## src/rtl/seq_multiplier_nxn.sv

```systemverilog
`default_nettype none
// ============================================================================
// Module  : seq_multiplier_nxn
// Brief   : Sequential WIDTH x WIDTH multiplier, DIGIT bits of b per cycle,
//           unsigned or two's complement, with start/busy/done handshake.
// Rev     : 1.0
// ============================================================================
module seq_multiplier_nxn #(
    parameter int WIDTH = 8,
    parameter int DIGIT = 2
) (
    input  logic               clk,
    input  logic               rst,
    input  logic               start,
    input  logic [WIDTH-1:0]   a,
    input  logic [WIDTH-1:0]   b,
    input  logic               signed_mode,
    output logic               busy,
    output logic               done,
    output logic [2*WIDTH-1:0] product
);

    localparam int N  = WIDTH / DIGIT;
    localparam int PW = WIDTH + DIGIT;
    localparam int AW = 2 * WIDTH;
    localparam int CW = (N > 1) ? $clog2(N) : 1;
    localparam logic [CW-1:0] C_LAST = CW'(N - 1);

    typedef enum logic [1:0] {
        S_IDLE = 2'd0,
        S_CALC = 2'd1,
        S_FIX  = 2'd2,
        S_DONE = 2'd3
    } state_t;

    state_t           r_state;
    logic [WIDTH-1:0] r_ma;
    logic [WIDTH-1:0] r_mb;
    logic             r_neg;
    logic [AW-1:0]    r_acc;
    logic [CW-1:0]    r_cnt;

    logic [WIDTH-1:0] w_abs_a;
    logic [WIDTH-1:0] w_abs_b;
    logic             w_neg;
    logic [DIGIT-1:0] w_digit;
    logic [PW-1:0]    w_pp;
    logic [AW-1:0]    w_acc_next;

    // The magnitude of the most negative operand still fits in WIDTH unsigned bits.
    always_comb begin
        w_abs_a    = (signed_mode && a[WIDTH-1]) ? (~a + WIDTH'(1)) : a;
        w_abs_b    = (signed_mode && b[WIDTH-1]) ? (~b + WIDTH'(1)) : b;
        w_neg      = signed_mode & (a[WIDTH-1] ^ b[WIDTH-1]);
        w_digit    = r_mb[WIDTH-1 -: DIGIT];
        w_pp       = PW'(r_ma) * PW'(w_digit);
        w_acc_next = (r_acc << DIGIT) + AW'(w_pp);
    end

    // busy/done are registered from the state, so they trail it by one cycle.
    always_ff @(posedge clk) begin
        if (!rst) begin
            r_state <= S_IDLE;
            busy    <= 1'b0;
            done    <= 1'b0;
            product <= '0;
            r_ma    <= '0;
            r_mb    <= '0;
            r_neg   <= 1'b0;
            r_acc   <= '0;
            r_cnt   <= '0;
        end else begin
            busy <= (r_state == S_CALC) || (r_state == S_FIX);
            done <= (r_state == S_DONE);
            case (r_state)
                S_IDLE, S_DONE: begin
                    if (start) begin
                        r_ma    <= w_abs_a;
                        r_mb    <= w_abs_b;
                        r_neg   <= w_neg;
                        r_acc   <= '0;
                        r_cnt   <= '0;
                        r_state <= S_CALC;
                    end else begin
                        r_state <= S_IDLE;
                    end
                end
                S_CALC: begin
                    r_acc <= w_acc_next;
                    r_mb  <= r_mb << DIGIT;
                    r_cnt <= r_cnt + CW'(1);
                    if (r_cnt == C_LAST) begin
                        r_state <= S_FIX;
                    end
                end
                S_FIX: begin
                    product <= r_neg ? (~r_acc + AW'(1)) : r_acc;
                    r_state <= S_DONE;
                end
                default: begin
                    r_state <= S_IDLE;
                end
            endcase
        end
    end

endmodule
`default_nettype wire

```

## config.mk

```make
export PLATFORM = asap7
export DESIGN_NAME = seq_multiplier_nxn
export DESIGN_NICKNAME = d
export VERILOG_FILES = /design/src/rtl/seq_multiplier_nxn.sv
export SDC_FILE = /design/constraint.sdc
export NUM_CORES = 1
export LEC_CHECK = 0
export BUFFER_PORTS_ARGS = -buffer_cell BUFx2_ASAP7_75t_R
export CORE_UTILIZATION = 50
export CORNER = BC
export DETAILED_ROUTE_END_ITERATION = 10
export GPL_ROUTABILITY_DRIVEN = 0
export PLACE_DENSITY = 0.71
export SLEW_MARGIN = 15
export SYNTH_ARGS = -nofsm -noshare
export SYNTH_HDL_FRONTEND = slang
export SYNTH_SLANG_ARGS = --single-unit
```

## constraint.sdc

```tcl
# times in ps, capacitances in fF
create_clock -name clk -period 390 [get_ports clk]
set_input_delay 58.5 -clock clk [delete_from_list [all_inputs] [get_ports clk]]
set_output_delay 58.5 -clock clk [all_outputs]
set_load 2 [all_outputs]
```

==> results of run 1 <==
-- cell families after synthesis --
family	count (synthesis)	synth area share (%)
DFF	55	29.5
adders and majority gates	14	4.05
and+or+nand+nor	118	19.6
buffers and inverters	80	8.55
AOI/OAI and AO/OA	123	26.2
xor gates and xnor gates	41	12.1
-- sequential cells by signal, indices dropped and copies added (netlist names) --
register	count
r_acc	16
r_ma	8
done	1
product	16
r_neg	1
r_state	2
r_mb	8
busy	1
r_cnt	2
-- synthesized netlist by cell type (2+ instances only) --
cell and number:
AO21x2_ASAP7_75t_R 2, OA21x2_ASAP7_75t_R 20, OA211x2_ASAP7_75t_R 33, OR3x1_ASAP7_75t_R 12
AOI211x1_ASAP7_75t_R 2, AO211x2_ASAP7_75t_R 3, NAND3x1_ASAP7_75t_R 3, AOI21x1_ASAP7_75t_R 2
XOR2x2_ASAP7_75t_R 8, OAI21x1_ASAP7_75t_R 6, FAx1_ASAP7_75t_R 5, BUFx6f_ASAP7_75t_R 4
AND4x1_ASAP7_75t_R 3, AND2x2_ASAP7_75t_R 22, DFFHQNx1_ASAP7_75t_R 55, MAJx2_ASAP7_75t_R 9
NAND2x1_ASAP7_75t_R 18, AND3x1_ASAP7_75t_R 18, OAI22x1_ASAP7_75t_R 2, INVx1_ASAP7_75t_R 51
XNOR2x2_ASAP7_75t_R 31, OR2x2_ASAP7_75t_R 14, AO21x1_ASAP7_75t_R 29, AO32x1_ASAP7_75t_R 14
OA222x2_ASAP7_75t_R 6, NOR2x1_ASAP7_75t_R 24, BUFx2_ASAP7_75t_R 24
-- critical path: cells and delay by family (launching register included) --
family | cells | cell delay (ps)
adders and majority gates | 3 | 142
and+or+nand+nor | 2 | 42
DFF | 1 | 58
AOI/OAI and AO/OA | 3 | 73
xor gates and xnor gates | 1 | 26
-- path summary, 6_finish.rpt --
| kind | from | endpoint | slack, ps |
|---|---|---|---|
| hold reg to reg | r_acc[15]$_SDFFE_PN0P_ | r_acc[15]$_SDFFE_PN0P_ | 49 |
| setup / recovery | r_ma[2]$_SDFFE_PN0P_ | r_acc[10]$_SDFFE_PN0P_ | 38 |
| setup reg to reg | r_ma[2]$_SDFFE_PN0P_ | r_acc[10]$_SDFFE_PN0P_ | 38 |
| hold / removal | b[0] | r_mb[0]$_SDFFE_PN0P_ | 41 |
-- final cells by class --
type	count	area (sq um)	share of cell area (%)
multi-input cells	296	33.7	58.3
flip-flops and latches	55	16.0	27.7
repair buffers	42	3.13	5.42
inverters	51	2.23	3.85
well taps	76	2.22	3.83
clock buffers	6	0.437	0.756
clock inverters	1	0.0729	0.126
-- metrics by stage --
step | power [uW] | util, % | instances | setup slack, ps | area, sq um
finish | 445 | 54.4 | 527 | 38.1 | 57.9
detailed placement | 363 | 53.9 | 520 | 38.6 | 57.4
global placement | 362 | 53.9 | 520 | 45.4 | 57.4
floorplan | 347 | - | 431 | 46.2 | 54.4
global route | 457 | 54.4 | 527 | 27.1 | 57.9
CTS | 446 | 54.4 | 527 | 38.4 | 57.9
-- report_power, final --
part | internal [uW] | leakage (uW) | total [uW] | switching (uW)
Combinational | 56.7 | 0.0303 | 110 | 53.3
Clock | 22.5 | 0.000310 | 90.1 | 67.6
Sequential | 231 | 0.00899 | 244 | 13.7
-- layer usage --
layer	vias to the layer above	wire length, um	global-route usage, %
M1	1509	-	-
M2	1959	372	16.3
M3	136	451	15.7
M4	13	59	2.08
M5	0	15	1.55
M6	0	0	0
M7	-	0	0
==> impl_summary.md, run 1 <==
Outcome
The run finished with clean final reports.

STA
The smallest hold slack is 41.5 ps. In the finished design, the share of the clock period the worst path needs comes to 90.2%. Summed over all failing endpoints, the final setup total negative slack is 0 ps. The final-report max-slew violation count came to 0.

Setup repair after global routing left no endpoint under its margin. The remaining max-slew budget at the tightest pin is 63.9%. The fmax is 2.84 GHz. The worst clock skew is 4.31 ps. The transition time at the pin with the least slew margin is 116 ps. Setup violations remaining at the end of the flow were counted as 0.

The clock period could shrink to 352 ps. The final hold violation count is 0.

Floorplanning
The area of the die is 155 sq um. After floorplanning, the core was sized to cover 106 sq um. The die is 12.4 um wide. Measured along the y axis, the die boundary spans 12.4 um. The starting utilization of the core area is 51.2%. After floorplanning, the core was divided into 38 placement rows. The boundary pin count is 38.

Layout
After the last flow step, the layout net total stands at 476. Counting the fill cells in the layout gives 583. The library cell used most frequently in the layout, excluding fill and tap cells, is DFFHQNx1_ASAP7_75t_R. The fraction of final layout cells sized beyond drive strength 1 is 44.3%.

Compared with the post-synthesis result, the final layout area differs by 6.32%. In the layout the commonest cells are DFFHQNx1_ASAP7_75t_R, INVx1_ASAP7_75t_R, BUFx2_ASAP7_75t_R. The antenna diode count is 0.

Clock tree
The number of buffers inserted during clock tree synthesis is 5. The CTS H-tree depth is 2. Clock-pin slew was measured on the worst setup and hold paths at 36 ps. The number of setup buffers added after CTS is 0.

The clock net in this run drives a total of 55 sinks. CTS placed an instance of BUFx2_ASAP7_75t_R at the clock tree root. The TritonCTS clock tree is done. The clock passes through at most 2 buffers. The clock latency on the worst-skew pair is 44 ps. The quantity of hold-fixing buffers added after cts is 0. The number of gates given a new drive strength after cts is 0.

Detailed routing
After detailed routing, the number of vias per cell comes to 6.86. The first routing iteration left 85 violations. The final routed wire length divided by cell count is 1.70 um. The sum of routed wire length over all layers is 898 um. The number of remaining DRC errors is 0. The remaining number of nets flagged by the antenna check after routing is 0. The number of iterations in the first detailed-routing pass is 4. The total vias in the final route is 3617.

Yosys
By area the synthesized netlist is led by DFFHQNx1_ASAP7_75t_R, XNOR2x2_ASAP7_75t_R, OA211x2_ASAP7_75t_R. The number of distinct library cell variants in the gate-level netlist after synthesis is 38. The mapped cell area is 54.4 sq um. The number of storage elements in the synthesis netlist is 55. The sequential element share of the synthesized area is 29.5%.

The most area-hungry cell type in the Yosys netlist is DFFHQNx1_ASAP7_75t_R. Each instance of the synthesized netlist takes up on average 0.126 sq um. The fraction of post-synthesis cell area in the top cell type by area is 29.5%. The synthesized instance count is 431. For this run, the number of Yosys warnings is 1. The post-synthesis async set-or-reset flop share is 0%. For this run, the leading register cell type out of synthesis is DFFHQNx1_ASAP7_75t_R.

The number of nets handed over by synthesis was 456.

Flow run
The number of max-capacitance violations reported is 0.

Worst setup path
The signal on the critical path passes through NOR2x1 > FAx1 > FAx1 > MAJx2 > AO211x2 > AND4x1 > AO211x2 > XNOR2x2 > AO32x1. The depth of the most critical reg-to-reg path is 9. STA puts the critical path data required time at 424 ps. The arrival time reported for the critical path endpoint is 386 ps. The critical path capture point type is a flip-flop.

STA classifies the critical path startpoint as a flip-flop. The library cell contributing the largest single delay on the critical path is FAx1_ASAP7_75t_R. Along the worst path, the maximum fanout reaches 11.

The largest stage delay on the critical path is 70 ps. By startpoint and endpoint, the worst setup path is classified as reg -> reg.

Placement
The count of buffers inserted at the top-level ports is 37. The placed wire-length estimate is 710 um.

Global routing
Entering global routing, the biggest net connects 46 pins. The number of global-route vias before repair is 3420. The first global-routing pass estimated 1520 um of wire. After global routing the overflow that remains totals 0. The total global routing track utilization is 7.37%.

Power
The total leakage power is 0.0396 uW. The total power divided by cell area is 7680 nW/um^2. IR analysis of the VDD net gives a maximum drop of 0.00316 V.

Min path
In this run the worst hold path is classified as in -> reg. The cell depth of the worst min-delay path is 3.
Power figures use the tool's default switching activity.
==> inputs of run 2 (changes only) <==
--- a/config.mk
+++ b/config.mk
@@ -10,7 +10,8 @@
 export CORNER = BC
 export DETAILED_ROUTE_END_ITERATION = 10
 export GPL_ROUTABILITY_DRIVEN = 0
-export PLACE_DENSITY = 0.71
+export HOLD_SLACK_MARGIN = 2.0
+export PLACE_DENSITY = 0.81
 export SLEW_MARGIN = 15
 export SYNTH_ARGS = -nofsm -noshare
 export SYNTH_HDL_FRONTEND = slang
==> run 2 against run 1 <==
  * Design area increased by 0.63%
  * Core utilization increased by 0.34 points
  * Worst hold slack got worse by 1.4 ps
  * Largest power group unchanged
  * Non-clock buffer count unchanged
  * Critical path type unchanged
==> impl_summary.md, run 2 (synthesis results as in run 1) <==
Global routing
The number of global-route vias before repair is 3444 (was 3420). The maximum number of pins on one net before global-route repair is 46 (unchanged). The aggregate global routing overflow is 0 (unchanged). The first-pass GRT wire length is 1540 um (was 1520 um).

The total global routing track utilization came to 7.40% (was 7.37%).

Layout
The register area is 16.0 sq um (unchanged). Highest-count cells in the layout ignoring fill and taps: DFFHQNx1_ASAP7_75t_R, INVx1_ASAP7_75t_R, BUFx2_ASAP7_75t_R (unchanged). The fraction of final layout cells sized beyond drive strength 1 was 44.3% (unchanged). The antenna diode count was 0 (unchanged). The area of the multi-input gates is 33.7 sq um (unchanged).

Registers with the highest flip-flop counts: product x16, r_acc x16 (unchanged). The relative area change from synthesis to final layout came to 6.99% (was 6.32%). The number of fillers in the final layout is 536 (was 583). The most common cell after layout, fill and taps aside is DFFHQNx1_ASAP7_75t_R (unchanged). The net count of the finished layout is 476 (unchanged).

Power
The share of power burned in registers is 51.3% (was 55.0%). The power share of the combinational group is 23.1% (was 24.8%). The cell-internal power is 341 uW (was 310 uW).

The power spent charging and discharging nets came to 137 uW (was 135 uW). The portion of total power attributed to the clock network came to 25.6% (was 20.3%). The total power divided by cell area is 8200 nW/um^2 (was 7680 nW/um^2). The switching power share of the total is 28.6% (was 30.3%).

The total leakage power came to 0.0400 uW (was 0.0396 uW). The worst-case vdd ir drop was 0.00381 V (was 0.00316 V).

Clock tree
The clock latency on the worst-skew pair is 44 ps (about the same). The number of buffers inserted during clock tree synthesis is 5 (unchanged). The number of sinks handled by clock tree synthesis is 55 (unchanged). The maximum count of clock buffers along a single path came to 2 (unchanged).

The quantity of hold-fixing buffers added after cts is 0 (unchanged). The clock slew at the register clock pins of the worst setup and hold paths is 37 ps (was 36 ps). The post-CTS setup repair buffer count is 0 (unchanged).

The TritonCTS clock tree was done (unchanged). The clock root buffer is BUFx2_ASAP7_75t_R (unchanged). The CTS H-tree depth came to 2 (unchanged). The number of gates given a new drive strength after cts is 0 (unchanged).

Min path
The worst hold path class is in -> reg (unchanged).

STA
The setup total negative slack came to 0 ps (unchanged). The transition time at the pin with the least slew margin is 114 ps (was 116 ps). Unrepaired setup endpoints after global routing: false (unchanged). The worst clock skew came to 5.12 ps (was 4.31 ps). The count of endpoints failing setup in the final report came to 0 (unchanged). The part of the cycle the worst path needs is 89.6% (was 90.2%). The smallest hold slack is 40.1 ps (was 41.5 ps). The clock period minus worst slack came to 350 ps (was 352 ps). The final-report max-slew violation count is 0 (unchanged). The final hold violation count is 0 (unchanged). The fmax is 2.86 GHz (was 2.84 GHz). The remaining max-slew budget at the tightest pin is 64.3% (was 63.9%).

Worst setup path
The arrival time reported for the critical path endpoint came to 383 ps (was 386 ps). The startpoint of the most critical register-to-register path is r_ma[2]$_SDFFE_PN0P_ (unchanged). The timing endpoint of the critical path was r_acc[10]$_SDFFE_PN0P_ (unchanged).

The library cell contributing the largest single delay on the critical path was FAx1_ASAP7_75t_R (unchanged). The count of buffer and inverter cells on the critical path is 0 (unchanged). The depth of the most critical reg-to-reg path is 9 (unchanged). The largest stage delay on the critical path is 70 ps (about the same). The start-to-end type of the worst setup path is reg -> reg (unchanged). Cells traversed along the worst timing path: NOR2x1 > FAx1 > FAx1 > MAJx2 > AO211x2 > AND4x1 > AO211x2 > XNOR2x2 > AO32x1 (unchanged). The critical path's top delay family is adder cells (unchanged). The critical path startpoint is r_ma[2]$_SDFFE_PN0P_ (unchanged).

The slack of the worst reg-to-reg path is 40 ps (was 38 ps). The critical path capture point type is a flip-flop (unchanged). The required time of the critical path is 424 ps (about the same). The reg-to-reg endpoint is r_acc[10]$_SDFFE_PN0P_ (unchanged). The largest fanout of any net on the critical path came to 11 (unchanged).

The startpoint class of the critical path is a flip-flop (unchanged). The cell depth of the worst setup path is 9 (unchanged).

Detailed routing
The number of iterations in the first detailed-routing pass was 4 (unchanged). The number of remaining DRC errors is 0 (unchanged). The remaining number of nets flagged by the antenna check after routing is 0 (unchanged). The sum of routed wire length over all layers was 905 um (was 898 um). The final routed wire length divided by cell count is 1.72 um (was 1.70 um).

The number of design-rule violations left by the first detailed-router iteration is 71 (was 85). The total vias in the final route is 3672 (was 3617). The routed via count divided by cell count is 6.97 (was 6.86).

Floorplanning
The horizontal die dimension is 12.4 um (unchanged). The core box area is 106 sq um (unchanged). The chip height is 12.4 um (unchanged). The boundary pin count is 38 (unchanged). The starting utilization of the core area came to 51.2% (unchanged). The area of the die is 155 sq um (unchanged). The row count is 38 (unchanged).

Placement
The placed wire-length estimate is 717 um (was 710 um). The count of buffers inserted at the top-level ports is 37 (unchanged).

Flow run
The number of max-capacitance violations reported is 0 (unchanged).

Outcome
Result of the run: complete, no violations (unchanged).
==> run 2: worst min-delay path by stage <==
stage	endpoint	slack, ps	startpoint	cells after the start
2_1_floorplan	r_acc[15]$_SDFFE_PN0P_	45	r_acc[15]$_SDFFE_PN0P_	2
3_3_place_gp	r_acc[15]$_SDFFE_PN0P_	46	r_acc[15]$_SDFFE_PN0P_	2
3_5_place_dp	r_acc[15]$_SDFFE_PN0P_	47	r_acc[15]$_SDFFE_PN0P_	2
4_1_cts	r_mb[0]$_SDFFE_PN0P_	40	b[0]	3
5_1_grt	r_mb[0]$_SDFFE_PN0P_	39	b[0]	3
6_report	r_mb[0]$_SDFFE_PN0P_	40	b[0]	3
==> run 2: area by class of cell <==
type | instances | area share, %
tap | 76 | 3.81
clock inverter | 1 | 0.125
multi-input combinational | 296 | 57.9
timing repair buffer | 42 | 5.38
sequential | 55 | 27.5
clock buffer | 6 | 1.38
inverter | 51 | 3.83
==> run 2: tightest hold or removal path: stages <==
cell	delay, ps
BUFx2_ASAP7_75t_R	13
AO22x1_ASAP7_75t_R	15
AND2x2_ASAP7_75t_R	13
==> run 2: stage by stage <==
step / utilization, % / setup slack [ps] / cell area (sq um) / cells / total power, uW
6_report: 54.7 / 40.4 / 58.2 / 527 / 478
2_1_floorplan: - / 46.2 / 54.4 / 431 / 347
5_1_grt: 54.7 / 28.4 / 58.2 / 527 / 490
3_5_place_dp: 53.9 / 42.5 / 57.4 / 520 / 363
4_1_cts: 54.7 / 41.3 / 58.2 / 527 / 478
3_3_place_gp: 53.9 / 47.3 / 57.4 / 520 / 362
==> run 2: metal layers <==
metal	vias to the layer above	routed length (um)	GRT usage, %
M3	159	486	16.2
M2	1985	337	15.9
M4	18	66	2.37
M6	0	0	0
M5	0	14	1.28
M1	1510	-	-
M7	-	0	0
==> run 2: power by group through the flow <==
stage | clock network [uW] | logic [uW] | registers [uW]
after CTS | 123 | 110 | 245
final | 122 | 110 | 245
after global placement | 0 | 109 | 253
after detailed placement | 0 | 110 | 253
after floorplan | 0 | 100 | 247
after global routing | 128 | 115 | 246
==> inputs of run 3 (changes only) <==
--- a/config.mk
+++ b/config.mk
@@ -5,13 +5,14 @@
 export SDC_FILE = /design/constraint.sdc
 export NUM_CORES = 1
 export LEC_CHECK = 0
-export BUFFER_PORTS_ARGS = -buffer_cell BUFx2_ASAP7_75t_R
+export BUFFER_PORTS_ARGS = -buffer_cell BUFx4_ASAP7_75t_R
 export CORE_UTILIZATION = 50
 export CORNER = BC
 export DETAILED_ROUTE_END_ITERATION = 10
 export GPL_ROUTABILITY_DRIVEN = 0
 export HOLD_SLACK_MARGIN = 2.0
 export PLACE_DENSITY = 0.81
+export SKIP_CTS_REPAIR_TIMING = 1
 export SLEW_MARGIN = 15
 export SYNTH_ARGS = -nofsm -noshare
 export SYNTH_HDL_FRONTEND = slang
==> run 3 against run 2 <==
  * Core utilization increased by 1.1 points
  * Worst hold slack better by 4.4 ps
  * Fmax fell by 4.9%
  * Routed wire length up 0.22%
  * Sequential power barely moved
  * Register-to-register slack worse by 18 ps
  * Combinational power is 5% higher
  * Via count up 0.60%
  * Setup slack lost 18 ps
  * Non-clock buffer count fell by 1
  * Clock skew fell by 0.43 ps
  * Critical path type unchanged
==> impl_summary.md, run 3 (synthesis results as in run 1) <==
Worst setup path
The critical path startpoint is r_mb[6]$_SDFFE_PN0P_ (was r_ma[2]$_SDFFE_PN0P_). The reg-to-reg endpoint is r_acc[10]$_SDFFE_PN0P_ (unchanged). The required time of the critical path came to 424 ps (about the same). The slack of the worst reg-to-reg path is 23 ps (was 40 ps).

The startpoint class of the critical path was a flip-flop (unchanged). The depth of the most critical reg-to-reg path is 10 (was 9). The timing endpoint of the critical path is r_acc[10]$_SDFFE_PN0P_ (unchanged). The startpoint of the most critical register-to-register path was r_mb[6]$_SDFFE_PN0P_ (was r_ma[2]$_SDFFE_PN0P_). The critical path capture point type is a flip-flop (unchanged). The start-to-end type of the worst setup path is reg -> reg (unchanged). The largest fanout of any net on the critical path is 11 (unchanged).

The arrival time reported for the critical path endpoint is 402 ps (was 383 ps).

Floorplanning
The area of the die is 155 sq um (unchanged). The core box area is 106 sq um (unchanged). The chip height is 12.4 um (unchanged). The boundary pin count was 38 (unchanged). The starting utilization of the core area came to 51.2% (unchanged). The horizontal die dimension is 12.4 um (unchanged). The row count is 38 (unchanged).

Clock tree
The clock root buffer is BUFx2_ASAP7_75t_R (unchanged). The number of buffers inserted during clock tree synthesis was 5 (unchanged). The TritonCTS clock tree is done (unchanged).

The clock latency on the worst-skew pair is 44 ps (about the same). The number of sinks handled by clock tree synthesis came to 55 (unchanged). The clock slew at the register clock pins of the worst setup and hold paths is 37 ps (about the same).

The CTS H-tree depth is 2 (unchanged). The maximum count of clock buffers along a single path was 2 (unchanged).

Layout
The relative area change from synthesis to final layout is 9.05% (was 6.99%). The most common cell after layout, fill and taps aside was DFFHQNx1_ASAP7_75t_R (unchanged). The final design area excluding fillers is 59.4 sq um (was 58.2 sq um). Registers with the highest flip-flop counts: product x16, r_acc x16 (unchanged). The antenna diode count is 0 (unchanged).

The net count of the finished layout is 475 (was 476). The fraction of final layout cells sized beyond drive strength 1 is 44.3% (unchanged). Highest-count cells in the layout ignoring fill and taps: DFFHQNx1_ASAP7_75t_R, INVx1_ASAP7_75t_R, BUFx4_ASAP7_75t_R (was DFFHQNx1_ASAP7_75t_R, INVx1_ASAP7_75t_R, BUFx2_ASAP7_75t_R). The final non-filler cell total came to 527 (unchanged). The number of fillers in the final layout is 546 (was 536).

Global routing
The total global routing track utilization was 7.40% (about the same). The fraction of M2 tracks used by global routing was 15.5% (was 15.9%). The first-pass GRT wire length is 1530 um (was 1540 um).

The maximum number of pins on one net before global-route repair is 46 (unchanged). The routing usage on M3 is 16.4% (was 16.2%). The aggregate global routing overflow was 0 (unchanged). The M4 usage is 2.11% (was 2.37%). The most used routing layer is M3 (unchanged). The number of global-route vias before repair came to 3545 (was 3444).

STA
The fmax is 2.72 GHz (was 2.86 GHz). The smallest hold slack is 44.5 ps (was 40.1 ps). The remaining max-slew budget at the tightest pin came to 62.4% (was 64.3%). The setup total negative slack came to 0 ps (unchanged).

The part of the cycle the worst path needs came to 94.2% (was 89.6%). The count of endpoints failing setup in the final report was 0 (unchanged). The final-report max-slew violation count is 0 (unchanged).

Unrepaired setup endpoints after global routing: false (unchanged). The worst clock skew is 4.69 ps (was 5.12 ps). The clock period minus worst slack is 367 ps (was 350 ps). The final hold violation count came to 0 (unchanged). The transition time at the pin with the least slew margin is 120 ps (was 114 ps).

Detailed routing
The number of remaining DRC errors is 0 (unchanged). The wire length on M3 came to 486 um (unchanged). The number of iterations in the first detailed-routing pass came to 4 (unchanged). The number of design-rule violations left by the first detailed-router iteration is 119 (was 71).

The remaining number of nets flagged by the antenna check after routing is 0 (unchanged). The length of routed M4 wiring is 61 um (was 66 um). The sum of routed wire length over all layers is 907 um (was 905 um). The total vias in the final route is 3694 (was 3672). The final routed wire length divided by cell count came to 1.72 um (about the same). The routed via count divided by cell count is 7.01 (was 6.97). The M2 routed wirelength after detailed routing is 341 um (was 337 um).

Placement
The number of placed instances with taps included is 519 (was 520). The placed wire-length estimate is 720 um (was 717 um). The count of buffers inserted at the top-level ports is 37 (unchanged).

The instance area at placement came to 58.4 sq um (was 57.4 sq um).

Flow run
The number of max-capacitance violations reported was 0 (unchanged).

Power
The worst-case vdd ir drop is 0.00369 V (was 0.00381 V). The total power divided by cell area is 8220 nW/um^2 (was 8200 nW/um^2). The total leakage power was 0.0413 uW (was 0.0400 uW).

Min path
The worst hold path class is in -> reg (unchanged).

Outcome
Result of the run: complete, no violations (unchanged).
[run 3: changes by cell type in the layout (fill, tap and decap cells not counted)]
| cell | previous run | this run |
|---|---|---|
| BUFx3_ASAP7_75t_R | 5 | 3 |
| INVx3_ASAP7_75t_R | 1 | 2 |
| BUFx4_ASAP7_75t_R | 0 | 37 |
| BUFx6f_ASAP7_75t_R | 0 | 1 |
| BUFx2_ASAP7_75t_R | 42 | 5 |
[run 3: critical path, stage by stage, from the launching register on]
cell and delay (ps):
DFFHQNx1_ASAP7_75t_R 59, BUFx6f_ASAP7_75t_R 24, NOR2x1_ASAP7_75t_R 11, FAx1_ASAP7_75t_R 92, INVx1_ASAP7_75t_R 23, MAJx2_ASAP7_75t_R 25
AO211x2_ASAP7_75t_R 20, AND4x1_ASAP7_75t_R 23, AO211x2_ASAP7_75t_R 36, XNOR2x2_ASAP7_75t_R 26, AO32x1_ASAP7_75t_R 17
[run 3: worst min-delay path by stage]
stage                                 from                     end  slack [ps]  depth (start not counted)
floorplan           r_acc[15]$_SDFFE_PN0P_  r_acc[15]$_SDFFE_PN0P_          45                          2
global placement    r_acc[15]$_SDFFE_PN0P_  r_acc[15]$_SDFFE_PN0P_          47                          2
detailed placement  r_acc[15]$_SDFFE_PN0P_  r_acc[15]$_SDFFE_PN0P_          47                          2
global route                          b[0]    r_mb[0]$_SDFFE_PN0P_          42                          3
finish                                b[0]    r_mb[0]$_SDFFE_PN0P_          45                          3
CTS                                   b[0]    r_mb[0]$_SDFFE_PN0P_          43                          3
[run 3: cell type report]
| class | count | area, sq um | area share [%] |
|---|---|---|---|
| inverters | 51 | 2.23 | 3.76 |
| well taps | 76 | 2.22 | 3.73 |
| clock inverters | 2 | 0.146 | 0.246 |
| clock buffers | 6 | 0.802 | 1.35 |
| flip-flops and latches | 55 | 16.0 | 27.0 |
| repair buffers | 41 | 4.18 | 7.05 |
| multi-input cells | 296 | 33.7 | 56.8 |
[run 3: power by group]
part / internal, uW / switching [uW]
combinational: 62.3 / 53.0
sequential: 231 / 14.7
clock: 55.2 / 72.1
total: 348 / 140
[run 3: metal layers]
metal  share of wire [%]  vias up
M3                    54      141
M2                    38     2025
M4                   6.7       19
M1                     -     1509
M7                     0        -
M5                   1.9        0
M6                     0        0
[run 3: stage by stage]
step / setup WS (ps) / power (uW) / utilization (%)
2_1_floorplan: 46.2 / 347 / -
3_3_place_gp: 30.5 / 367 / 54.9
3_5_place_dp: 24.1 / 369 / 54.9
4_1_cts: 22.8 / 489 / 55.8
5_1_grt: 8.34 / 502 / 55.8
6_report: 22.6 / 488 / 55.8
